`src/rtl/chunked_addsub.sv`:
```
// chunked_addsub: multi-cycle adder/subtractor that adds CHUNK bits per clock.
// The inter-chunk carry is held in a register, so wide operands need no long
// combinational carry chain.
// Issued with a start/done handshake. Returns the result plus carry,
// signed-overflow and zero flags.
// Optional feature macro: ADDER_SAT_EN. When defined, it adds the 'sat' input,
// which clamps the result on signed overflow.
module chunked_addsub #(
  parameter int WIDTH = 32,
  parameter int CHUNK = 8
) (
  input  logic             clk,
  input  logic             rst_n,
  input  logic             start,
  input  logic             sub,
  input  logic [WIDTH-1:0] Ain,
  input  logic [WIDTH-1:0] Bin,
`ifdef ADDER_SAT_EN
  input  logic             sat,
`endif
  output logic             busy,
  output logic             done,
  output logic [WIDTH-1:0] add_out,
  output logic             carry_out,
  output logic             overflow,
  output logic             zero
);

  localparam int NCHUNK = WIDTH / CHUNK;
  // Index register is at least one bit wide so CHUNK==WIDTH still elaborates.
  localparam int IDXW   = (NCHUNK > 1) ? $clog2(NCHUNK) : 1;
  localparam logic [IDXW-1:0] LAST_IDX = IDXW'(NCHUNK - 1);

  // Reject chunk sizes that do not tile the operand exactly.
  generate
    if ((CHUNK < 1) || ((WIDTH % CHUNK) != 0)) begin : g_bad_chunk
      $error("chunked_addsub: WIDTH must be an integer multiple of CHUNK");
    end
  endgenerate

  typedef enum logic {
    IDLE = 1'b0,
    RUN  = 1'b1
  } state_t;

  state_t           state_q;
  logic [WIDTH-1:0] a_q;         // captured operand A
  logic [WIDTH-1:0] b_q;         // captured B, already inverted for subtract
  logic [WIDTH-1:0] res_q;       // working result, filled chunk by chunk
  logic [IDXW-1:0]  idx_q;       // chunk currently being added
  logic             carry_q;     // carry into the current chunk
  logic             busy_q;
  logic             done_q;
  logic [WIDTH-1:0] add_out_q;
  logic             carry_out_q;
  logic             overflow_q;
  logic             zero_q;

  logic [CHUNK-1:0] a_chunk;
  logic [CHUNK-1:0] b_chunk;
  logic [CHUNK:0]   sum;         // {carry, chunk result}
  logic [WIDTH-1:0] res_d;       // working result with this cycle's chunk merged
  logic             ovf_d;
  logic [WIDTH-1:0] final_d;     // value to publish on add_out at completion

  // Select the active chunk, add it, and merge it into the working result.
  always_comb begin
    a_chunk = '0;
    b_chunk = '0;
    for (int i = 0; i < NCHUNK; i++) begin
      if (idx_q == IDXW'(i)) begin
        a_chunk = a_q[i*CHUNK +: CHUNK];
        b_chunk = b_q[i*CHUNK +: CHUNK];
      end
    end

    sum = {1'b0, a_chunk} + {1'b0, b_chunk} + (CHUNK+1)'(carry_q);

    res_d = res_q;
    for (int i = 0; i < NCHUNK; i++) begin
      if (idx_q == IDXW'(i)) begin
        res_d[i*CHUNK +: CHUNK] = sum[CHUNK-1:0];
      end
    end

    // Overflow occurs when both effective operands share a sign
    // and the result's sign differs from it.
    ovf_d = (a_q[WIDTH-1] == b_q[WIDTH-1]) && (res_d[WIDTH-1] != a_q[WIDTH-1]);

    final_d = res_d;
`ifdef ADDER_SAT_EN
    // Clamp toward the sign of A. On overflow, A carries the true sign.
    if (sat && ovf_d) begin
      final_d = a_q[WIDTH-1] ? {1'b1, {(WIDTH-1){1'b0}}}
                             : {1'b0, {(WIDTH-1){1'b1}}};
    end
`endif
  end

  // Control FSM plus datapath registers. Outputs are updated only at completion.
  always_ff @(posedge clk or negedge rst_n) begin
    if (!rst_n) begin
      state_q     <= IDLE;
      a_q         <= '0;
      b_q         <= '0;
      res_q       <= '0;
      idx_q       <= '0;
      carry_q     <= 1'b0;
      busy_q      <= 1'b0;
      done_q      <= 1'b0;
      add_out_q   <= '0;
      carry_out_q <= 1'b0;
      overflow_q  <= 1'b0;
      zero_q      <= 1'b0;
    end else begin
      done_q <= 1'b0;
      case (state_q)
        IDLE: begin
          if (start) begin
            a_q     <= Ain;
            b_q     <= sub ? ~Bin : Bin;
            carry_q <= sub;              // +1 completes the two's complement
            idx_q   <= '0;
            res_q   <= '0;
            busy_q  <= 1'b1;
            state_q <= RUN;
          end
        end
        RUN: begin
          res_q   <= res_d;
          carry_q <= sum[CHUNK];
          idx_q   <= idx_q + IDXW'(1);
          if (idx_q == LAST_IDX) begin
            add_out_q   <= final_d;
            carry_out_q <= sum[CHUNK];
            overflow_q  <= ovf_d;
            zero_q      <= (final_d == '0);
            done_q      <= 1'b1;
            busy_q      <= 1'b0;
            idx_q       <= '0;
            state_q     <= IDLE;
          end
        end
        default: state_q <= IDLE;
      endcase
    end
  end

  assign busy      = busy_q;
  assign done      = done_q;
  assign add_out   = add_out_q;
  assign carry_out = carry_out_q;
  assign overflow  = overflow_q;
  assign zero      = zero_q;

endmodule

```
`config.mk`:
```
export PLATFORM = ihp-sg13g2
export DESIGN_NAME = chunked_addsub
export DESIGN_NICKNAME = d
export VERILOG_FILES = /design/src/rtl/chunked_addsub.sv
export SDC_FILE = /design/constraint.sdc
export NUM_CORES = 1
export LEC_CHECK = 0
export ABC_CLOCK_PERIOD_IN_PS = 6400
export BUFFER_PORTS_ARGS = -buffer_cell sg13g2_buf_2
export CORE_AREA = 20 20 188 191
export CTS_CLUSTER_DIAMETER = 100
export DETAILED_ROUTE_END_ITERATION = 16
export DIE_AREA = 0 0 208 211
export PLACE_DENSITY_LB_ADDON = 0.2
export SKIP_CTS_REPAIR_TIMING = 1
export SYNTH_ARGS = -nofsm -noshare
export SYNTH_HDL_FRONTEND = slang
export SYNTH_SLANG_ARGS = --single-unit
export TNS_END_PERCENT = 50
```
`constraint.sdc`:
```
create_clock -name clk -period 6.4 [get_ports clk]
set_clock_uncertainty 0.15 [all_clocks]
set_input_delay 0 -clock clk [delete_from_list [all_inputs] [get_ports clk]]
set_output_delay 0 -clock clk [all_outputs]
set_load 0.03 [all_outputs]
```
# --- Yosys cells after proc, flatten, opt, wreduce, memory -nomap -nowiden ---
# Cells that the tools add are included.
word_totals:
  reg_bits: 137
  input_bits: 68
  out_inout_bits: 37
op_classes:
  n_addsub: 3
  n_eq_ne: 7
  n_mux: 28
  bitwise_logic: 2
  n_reduce_logical: 6
ops:
  columns: ["op", "count"]
  rows:
  - ["2-to-1 mux 8 bit", 12]
  - ["2-to-1 mux 32 bit", 2]
  - ["one-hot mux 32 bit (2 select lines)", 1]
  - ["zero test 32 bit", 1]
  - ["inverter 32 bit", 1]
  - ["adder 8 x 8 -> 9 bit", 1]
  - ["adder 9 x 1 -> 9 bit", 1]
  - ["2-to-1 mux 1 bit", 7]
  - ["one-hot mux 1 bit (2 select lines)", 3]
  - ["AND reduction 2 bit", 3]
  - ["equality test 2 bit (second input constant)", 2]
  - ["2-to-1 mux 2 bit", 2]
  - ["one-hot mux 2 bit (2 select lines)", 1]
  - ["adder 2 x 1 -> 2 bit (second input constant)", 1]
  - ["equality test 2 x 1 -> 1 bit (second input constant)", 1]
  - ["zero test 2 bit", 1]
  - ["!= test 2 x 1 -> 1 bit (second input constant)", 1]
  - ["!= test 2 bit (second input constant)", 1]
  - ["equality test 1 bit", 1]
  - ["logical AND 1 bit", 1]
  - ["!= test 1 bit", 1]
  - ["inverter 1 bit", 1]

# --- Logic depth before layout (Yosys ltp) ---
# Gate-level depths: netlist of the first run.
depth:
  depth_word: 10
  depth_mapped: 13
  mapped_depth_nobuf: 10

# --- Worst setup path after synthesis of the first run ---
# Ideal clock, no wire load.
synth_timing:
  kind: "register to register"
  startpoint: "register idx_q[0]"
  endpoint: "register overflow_q (netlist: overflow)"
  setup_ns: 0.128
  arrival_time_ns: 1.847
  required_ns: 6.122
  setup_slack_ns: 4.275
  path_stages_with_launch: 13
  path_buffers: 2
  period_less_slack_ns: 2.125
  path_cell_list: "dfrbpq_1 -> buf_16 -> buf_16 -> mux4_1 -> a22oi_1 -> nand2b_1 -> a21oi_2 -> o21ai_1 -> a21o_1 -> a221oi_1 -> xnor2_1 -> mux2_1 -> o21ai_1"
synth_between:
  elab_chain_len: 10
  elab_cells_between_ends: 18
  cone_classes: "2 x add/sub; 4 x eq/ne; 9 x mux; 3 x reduce/logical"
synth_lines:
  columns: ["element", "line_no", "text"]
  rows:
  - ["start, declared", "50", "logic [IDXW-1:0] idx_q;"]
  - ["start signal, assigned", "132", "idx_q <= idx_q + IDXW'(1);"]
  - ["zero test 2 bit", "71", "if (idx_q == IDXW'(i)) begin"]
  - ["2-to-1 mux 8 bit (4 in series)", "71", null]
  - ["adder 8 x 8 -> 9 bit", "77", "sum = {1'b0, a_chunk} + {1'b0, b_chunk} + (CHUNK+1)'(carry_q);"]
  - ["adder 9 x 1 -> 9 bit", "77", null]
  - ["2-to-1 mux 8 bit", "81", "if (idx_q == IDXW'(i)) begin"]
  - ["!= test 1 bit", "88", "ovf_d = (a_q[WIDTH-1] == b_q[WIDTH-1]) && (res_d[WIDTH-1] != a_q[WIDTH-1]);"]
  - ["logical AND 1 bit", "88", null]
  - ["end signal, assigned", "136", "overflow_q <= ovf_d;"]
  - ["end, declared", "56", "logic overflow_q;"]
# Several ways; a longest one is shown, not always the timed one.
# A chain may end at the register's enable or synchronous reset.

# --- Final worst setup path of the first run ---
# Same ends and word-level chain as after synthesis.

==> results of run 1 <==
-- sequential cells by signal (all words and copies together), names as in the netlist --
register,count
a_q,32
add_out,32
b_q,32
res_q,29
idx_q,2
busy,1
carry_out,1
carry_q,1
done,1
overflow,1
state_q,1
zero,1
-- Yosys cell counts, drive strengths merged --
cell type | count | share of area [%]
buf | 44 | 3.3
a21o | 10 | 1.0
and2 | 5 | 0.37
dfrbpq | 134 | 54
o21ai | 97 | 7.2
nor2 | 17 | 1.0
or2 | 6 | 0.44
nor4 | 3 | 0.27
mux2 | 69 | 10
or4 | 2 | 0.24
and4 | 2 | 0.24
and3 | 1 | 0.10
a221oi | 4 | 0.47
nand2 | 108 | 6.4
or3 | 3 | 0.31
inv | 12 | 0.53
a21oi | 8 | 0.64
nand2b | 10 | 0.74
xor2 | 8 | 0.95
nand3 | 1 | 0.074
nor2b | 9 | 0.67
a22oi | 5 | 0.44
nand4 | 2 | 0.18
nor3 | 11 | 0.81
mux4 | 16 | 5.0
xnor2 | 41 | 4.9
-- layer usage --
layer | up-vias | wire, um
Metal4 | 0 | 825
Metal3 | 132 | 11000
Metal1 | 2831 | -
Metal5 | - | 0
Metal2 | 2525 | 14500
-- area by class of cell --
cell class / instances / area (um2)
Fill cell: 1395 / 11800
Sequential cell: 134 / 6560
Multi-Input combinational cell: 438 / 5220
Timing Repair Buffer: 254 / 2720
Clock buffer: 49 / 1500
Inverter: 12 / 65.3
Clock inverter: 6 / 32.7
-- worst max path at each step --
stage / start / endpoint / slack (ns) / depth (start not counted)
after floorplan: idx_q[0]$_DFFE_PN0P_ / overflow$_DFFE_PN0P_ / 4.27 / 12
after global placement: idx_q[0]$_DFFE_PN0P_ / overflow$_DFFE_PN0P_ / 3.39 / 12
after detailed placement: idx_q[0]$_DFFE_PN0P_ / overflow$_DFFE_PN0P_ / 3.31 / 12
after CTS: idx_q[0]$_DFFE_PN0P_ / overflow$_DFFE_PN0P_ / 3.28 / 12
after global routing: idx_q[0]$_DFFE_PN0P_ / overflow$_DFFE_PN0P_ / 3.09 / 12
final: idx_q[0]$_DFFE_PN0P_ / overflow$_DFFE_PN0P_ / 3.30 / 12
-- worst max-delay path, cell delays in order (launching register included) --
cell,delay [ns]
sg13g2_dfrbpq_1,0.37
sg13g2_buf_1,0.34
sg13g2_buf_1,0.28
sg13g2_mux4_1,0.34
sg13g2_a22oi_1,0.13
sg13g2_nand2b_1,0.10
sg13g2_a21oi_2,0.09
sg13g2_o21ai_1,0.09
sg13g2_a21o_1,0.14
sg13g2_a221oi_1,0.22
sg13g2_xnor2_1,0.39
sg13g2_mux2_1,0.24
sg13g2_o21ai_1,0.07
-- stage by stage --
step / area, um2 / power (uW) / setup slack (ns) / hold WS, ns
3_5_place_dp: 13300 / 3510 / 3.31 / 0.0393
6_report: 16100 / 4600 / 3.30 / 0.0364
3_3_place_gp: 13300 / 3480 / 3.39 / 0.0381
5_1_grt: 16100 / 4850 / 3.09 / 0.0101
4_1_cts: 14900 / 4570 / 3.28 / -0.355
2_1_floorplan: 12300 / 3050 / 4.27 / -0.0530
-- cell families (layout without fill, tap and decap cells) --
kind of cell	count (synthesis)	in the layout	share of synthesized area [%]
XOR/XNOR	49	49	5.80
flip-flops	134	134	53.5
buffers and inverters	56	321	3.88
AO/OA/AOI/OAI	124	124	9.76
AND/OR/NAND/NOR	180	180	11.8
multiplexers	85	85	15.2
-- report_power, final --
part           internal, uW  switching, uW
registers              1690            189
clock network           742            301
logic                   767            919
total                  3190           1410
==> summary.md, run 1 <==
| Metric | Value |
|---|---|
| Run status | `finished with violations` |
| Violated checks | `fanout limit` |
| Number of antenna violations at the first check in global routing | `0` |
| Number of DRC markers after the initial detailed-route iteration | `295` |
| Worst Min Path Start | `Ain[20]` |
| Final routed DRC violation total | `0` |
| Number of global-route vias before repair | `5386` |
| Placer congestion estimate | `0.555` |
| Die ar. | `43900 um2` |
| Mean routed wirelength per cell | `29.5 um` |
| Count of antenna-violating nets left after detailed routing | `0` |
| Final setup violating endpoints | `0` |
| Flop2flop setup slack | `3.30 ns` |
| Slew at the pin closest to its max-slew limit | `0.437 ns` |
| Maximum vdd drop | `0.00444 V` |
| Clock tree from TritonCTS | `built` |
| Capture instance of the worst register-to-register path | `overflow$_DFFE_PN0P_` |
| Htree depth | `5` |
| Vias after detailed routing | `5488` |
| Maximum number of pins on one net before global-route repair | `17` |
| YS warnings | `1` |
| Number of inserted diodes | `0` |
| Final Core Density | `57.8%` |
| Highest attainable clock frequency | `323 MHz` |
| Global routing usage on Metal2 | `18.5%` |
| Headroom to the max-slew limit | `82.6%` |
| Worst reg2reg path startpoint | `idx_q[0]$_DFFE_PN0P_` |
| Placed wire-length estimate | `19000 um` |
| Count of mapped cells out of synthesis | `628` |
| Core ar. | `27900 um2` |
| Maximum fanout along the worst path | `8` |
| Worst Setup End Kind | `flop` |
| Wire length reported by the detailed router | `26300 um` |
| Most crowded layer after global routing | `Metal2` |
| Number of slew-limit violations in the final report | `0` |
| Number of cells after detailed placement | `762` |
| Die boundary width | `208 um` |
| All-Layer GR Usage | `7.57%` |
| Via-per-instance ratio | `6.15` |
| Total gr overflow | `0` |
| Crit Path Category | `reg2reg` |
| Buffers from clock root to sink, at most | `3` |
| Metal4 GRT Util | `0.0898%` |
| Max-fanout violation count | `1` |
| Highest-count cells in the layout ignoring fill and taps | `sg13g2_dfrbpq_1, sg13g2_nand2_1, sg13g2_buf_2, sg13g2_o21ai_1, sg13g2_dlygate4sd3_1` |
| Netlist area before placement | `12300 um2` |
| Clock Sinks | `134` |
| Global-route wire length before repair | `37700 um` |
| TritonCTS Buffers | `49` |
| Setup repair after global routing missed its margin | `no` |
| Hold path depth | `3` |
| GR Util Metal3 | `12.3%` |
| Total negative setup slack | `0 ns` |
| Cell row count | `44` |
| Hold endpoint | `a_q[20]$_DFFE_PN0P_` |
| Count of state elements after synthesis | `134` |
| Mean area per synthesized cell | `19.5 um2` |
| Area growth from synthesis to layout | `31.4%` |
| Worst R2R Path Depth | `12` |
| Total power per unit cell area | `286 nW/um2` |
| Final period demand of the worst path | `3.10 ns` |
| Most common library cell in the layout ignoring fill and taps | `sg13g2_dfrbpq_1` |
| Type of the most critical hold path | `in2reg` |
| Syn Nets | `696` |
| Clock network latency to the later pin of the worst-skew pair | `0.37 ns` |
| Well-tap cell count | `0` |
| CP required | `6.49 ns` |
| Leakage power of the design | `0.877 uW` |
| Num ports | `105` |
| Count of placed standard cells in the final layout, fillers left out | `893` |
| Sequential fraction of the synthesis area | `53.5%` |
| Initial core utilization | `44.0%` |
| Final hold violation count | `0` |
| Count of distinct cell types in the synthesized netlist | `29` |
| Count of input and output buffers | `104` |
| Max_cap viols | `0` |
| Final nets | `957` |
| Root Driver | `sg13g2_buf_8` |
| Vertical die dimension | `211 um` |
| Period Utilization, post-route | `48.4%` |
| Endpoint arrival time on the critical path | `3.19 ns` |
| Element type at the critical path start | `flop` |
| CTS clock-pin slew for the worst setup and hold paths | `0.03 ns` |
| Fraction of layout instances using a drive strength above 1 | `17.2%` |
| First-pass iteration count of the detailed router | `4` |
Power figures use the tool's default switching activity.
==> run 2: changes to the inputs <==
- ABC_CLOCK_PERIOD_IN_PS: 6400 -> 3100
- clock period: 6.4 -> 3.1 ns (I/O delays scaled with it)
==> summary.md, run 2 (same netlist as run 1, synthesis figures left out) <==
| Metric | Value |
|---|---|
| Number of inserted diodes | `0` |
| All-Layer GR Usage | `7.70%` |
| Clock Sinks | `134` |
| Max_cap viols | `0` |
| Crit Path Category | `reg2reg` |
| TritonCTS Buffers | `49` |
| Headroom to the max-slew limit | `83.0%` |
| Placed wire-length estimate | `19400 um` |
| Total gr overflow | `0` |
| Final hold violation count | `15` |
| Number of DRC markers after the initial detailed-route iteration | `252` |
| Buffers from clock root to sink, at most | `3` |
| CP required | `3.19 ns` |
| Total of fill cells in the finished design | `1413` |
| Final Hold Slack | `-0.0246 ns` |
| Maximum number of pins on one net before global-route repair | `17` |
| Worst Setup End Kind | `flop` |
| Area growth from synthesis to layout | `31.1%` |
| Well-tap cell count | `0` |
| Num ports | `105` |
| Number of antenna violations at the first check in global routing | `0` |
| Via-per-instance ratio | `6.01` |
| Run status | `finished with violations` |
| Htree depth | `5` |
| Number of slew-limit violations in the final report | `0` |
| Final setup violating endpoints | `0` |
| Count of antenna-violating nets left after detailed routing | `0` |
| Slew at the pin closest to its max-slew limit | `0.427 ns` |
| Clock tree from TritonCTS | `built` |
| Initial core utilization | `44.0%` |
| Type of the most critical hold path | `in2reg` |
| CTS clock-pin slew for the worst setup and hold paths | `0.02 ns` |
| Worst reg2reg path startpoint | `idx_q[0]$_DFFE_PN0P_` |
| Die ar. | `43900 um2` |
| Total negative setup slack | `0 ns` |
| Crit path launch | `idx_q[0]$_DFFE_PN0P_` |
| Root Driver | `sg13g2_buf_8` |
| First-pass iteration count of the detailed router | `4` |
| Mean routed wirelength per cell | `28.8 um` |
| Vias after detailed routing | `5386` |
| Global-route wire length before repair | `38100 um` |
| Element type at the critical path start | `flop` |
| Number of global-route vias before repair | `5311` |
| Vertical die dimension | `211 um` |
| Placer congestion estimate | `0.552` |
| Highest-count cells in the layout ignoring fill and taps | `sg13g2_dfrbpq_1, sg13g2_nand2_1, sg13g2_buf_2, sg13g2_o21ai_1, sg13g2_buf_1` |
| Count of input and output buffers | `104` |
| Violated checks | `hold timing, fanout limit` |
| Most common library cell in the layout ignoring fill and taps | `sg13g2_dfrbpq_1` |
| Final routed DRC violation total | `0` |
| Final period demand of the worst path | `2.51 ns` |
| Die boundary width | `208 um` |
| Cell row count | `44` |
| Endpoint arrival time on the critical path | `2.59 ns` |
| Fraction of layout instances using a drive strength above 1 | `17.4%` |
| Maximum fanout along the worst path | `8` |
| Flop2flop setup slack | `0.59 ns` |
| Capture instance of the worst register-to-register path | `overflow$_DFFE_PN0P_` |
| Setup repair after global routing missed its margin | `no` |
| CP Capture Point | `overflow$_DFFE_PN0P_` |
| Worst R2R Path Depth | `11` |
| Period Utilization, post-route | `80.9%` |
| Max-fanout violation count | `1` |
| Highest attainable clock frequency | `399 MHz` |
| Core ar. | `27900 um2` |
| Final nets | `960` |
| Clock network latency to the later pin of the worst-skew pair | `0.37 ns` |
| Wire length reported by the detailed router | `25800 um` |
## run 2: changes by cell type in the layout (fill, tap and decap cells not counted), sizes merged
cell,change
dlygate4sd3,-6
buf,+9
## run 2: how the worst min path moves through the flow
stage / start / endpoint / slack, ns / depth (start not counted)
6_report: sub / b_q[3]$_DFFE_PN0P_ / -0.02 / 4
2_1_floorplan: rst_n / a_q[0]$_DFFE_PN0P_ / -0.05 / 0
5_1_grt: Ain[26] / a_q[26]$_DFFE_PN0P_ / 0.005 / 3
3_3_place_gp: Ain[6] / a_q[6]$_DFFE_PN0P_ / 0.04 / 2
3_5_place_dp: Ain[5] / a_q[5]$_DFFE_PN0P_ / 0.04 / 2
4_1_cts: Ain[9] / a_q[9]$_DFFE_PN0P_ / -0.36 / 2
## run 2: cell type report
cell class                 count  area [um2]  share of cell area (%)
inverter                      12        65.3                   0.406
multi-input combinational    438        5220                    32.5
timing repair buffer         257        2690                    16.7
clock inverter                 6        32.7                   0.203
sequential                   134        6560                    40.8
clock buffer                  49        1500                    9.35
## run 2: stage by stage
| stage | instances | instance area [um2] | utilization [%] | hold WS (ns) | setup WS (ns) |
|---|---|---|---|---|---|
| final | 896 | 16100 | 57.7 | -0.0246 | 0.594 |
| after global routing | 896 | 16100 | 57.7 | 0.00483 | 0.412 |
| after CTS | 826 | 14900 | 53.6 | -0.357 | 0.606 |
| after detailed placement | 771 | 13400 | 48.1 | 0.0394 | 0.610 |
| after global placement | 771 | 13400 | 48.1 | 0.0399 | 0.697 |
| after floorplan | 628 | 12300 | - | -0.0530 | 0.975 |
## run 2: layer usage
layer,vias to the layer above,part of all wire (%),global-route usage [%],routed length (um)
Metal1,2831,-,-,-
Metal2,2461,55,19.1,14200
Metal3,92,42,12.2,10900
Metal4,2,2.5,0.140,657
Metal5,-,0.047,0,12
## run 2: critical path, cell delays in order, from the launching register on
cell and delay, ns:
sg13g2_dfrbpq_1 0.20, sg13g2_buf_2 0.20, sg13g2_mux4_1 0.33, sg13g2_a22oi_1 0.15
sg13g2_nand2b_1 0.12, sg13g2_a21oi_2 0.09, sg13g2_o21ai_1 0.09, sg13g2_a21o_1 0.14
sg13g2_a221oi_1 0.23, sg13g2_xnor2_1 0.37, sg13g2_mux2_1 0.23, sg13g2_o21ai_1 0.07
Power of run 2 is left out: the tool's default activity adds up to more than one toggle a clock period on the data nets, which glitch-free logic cannot reach.
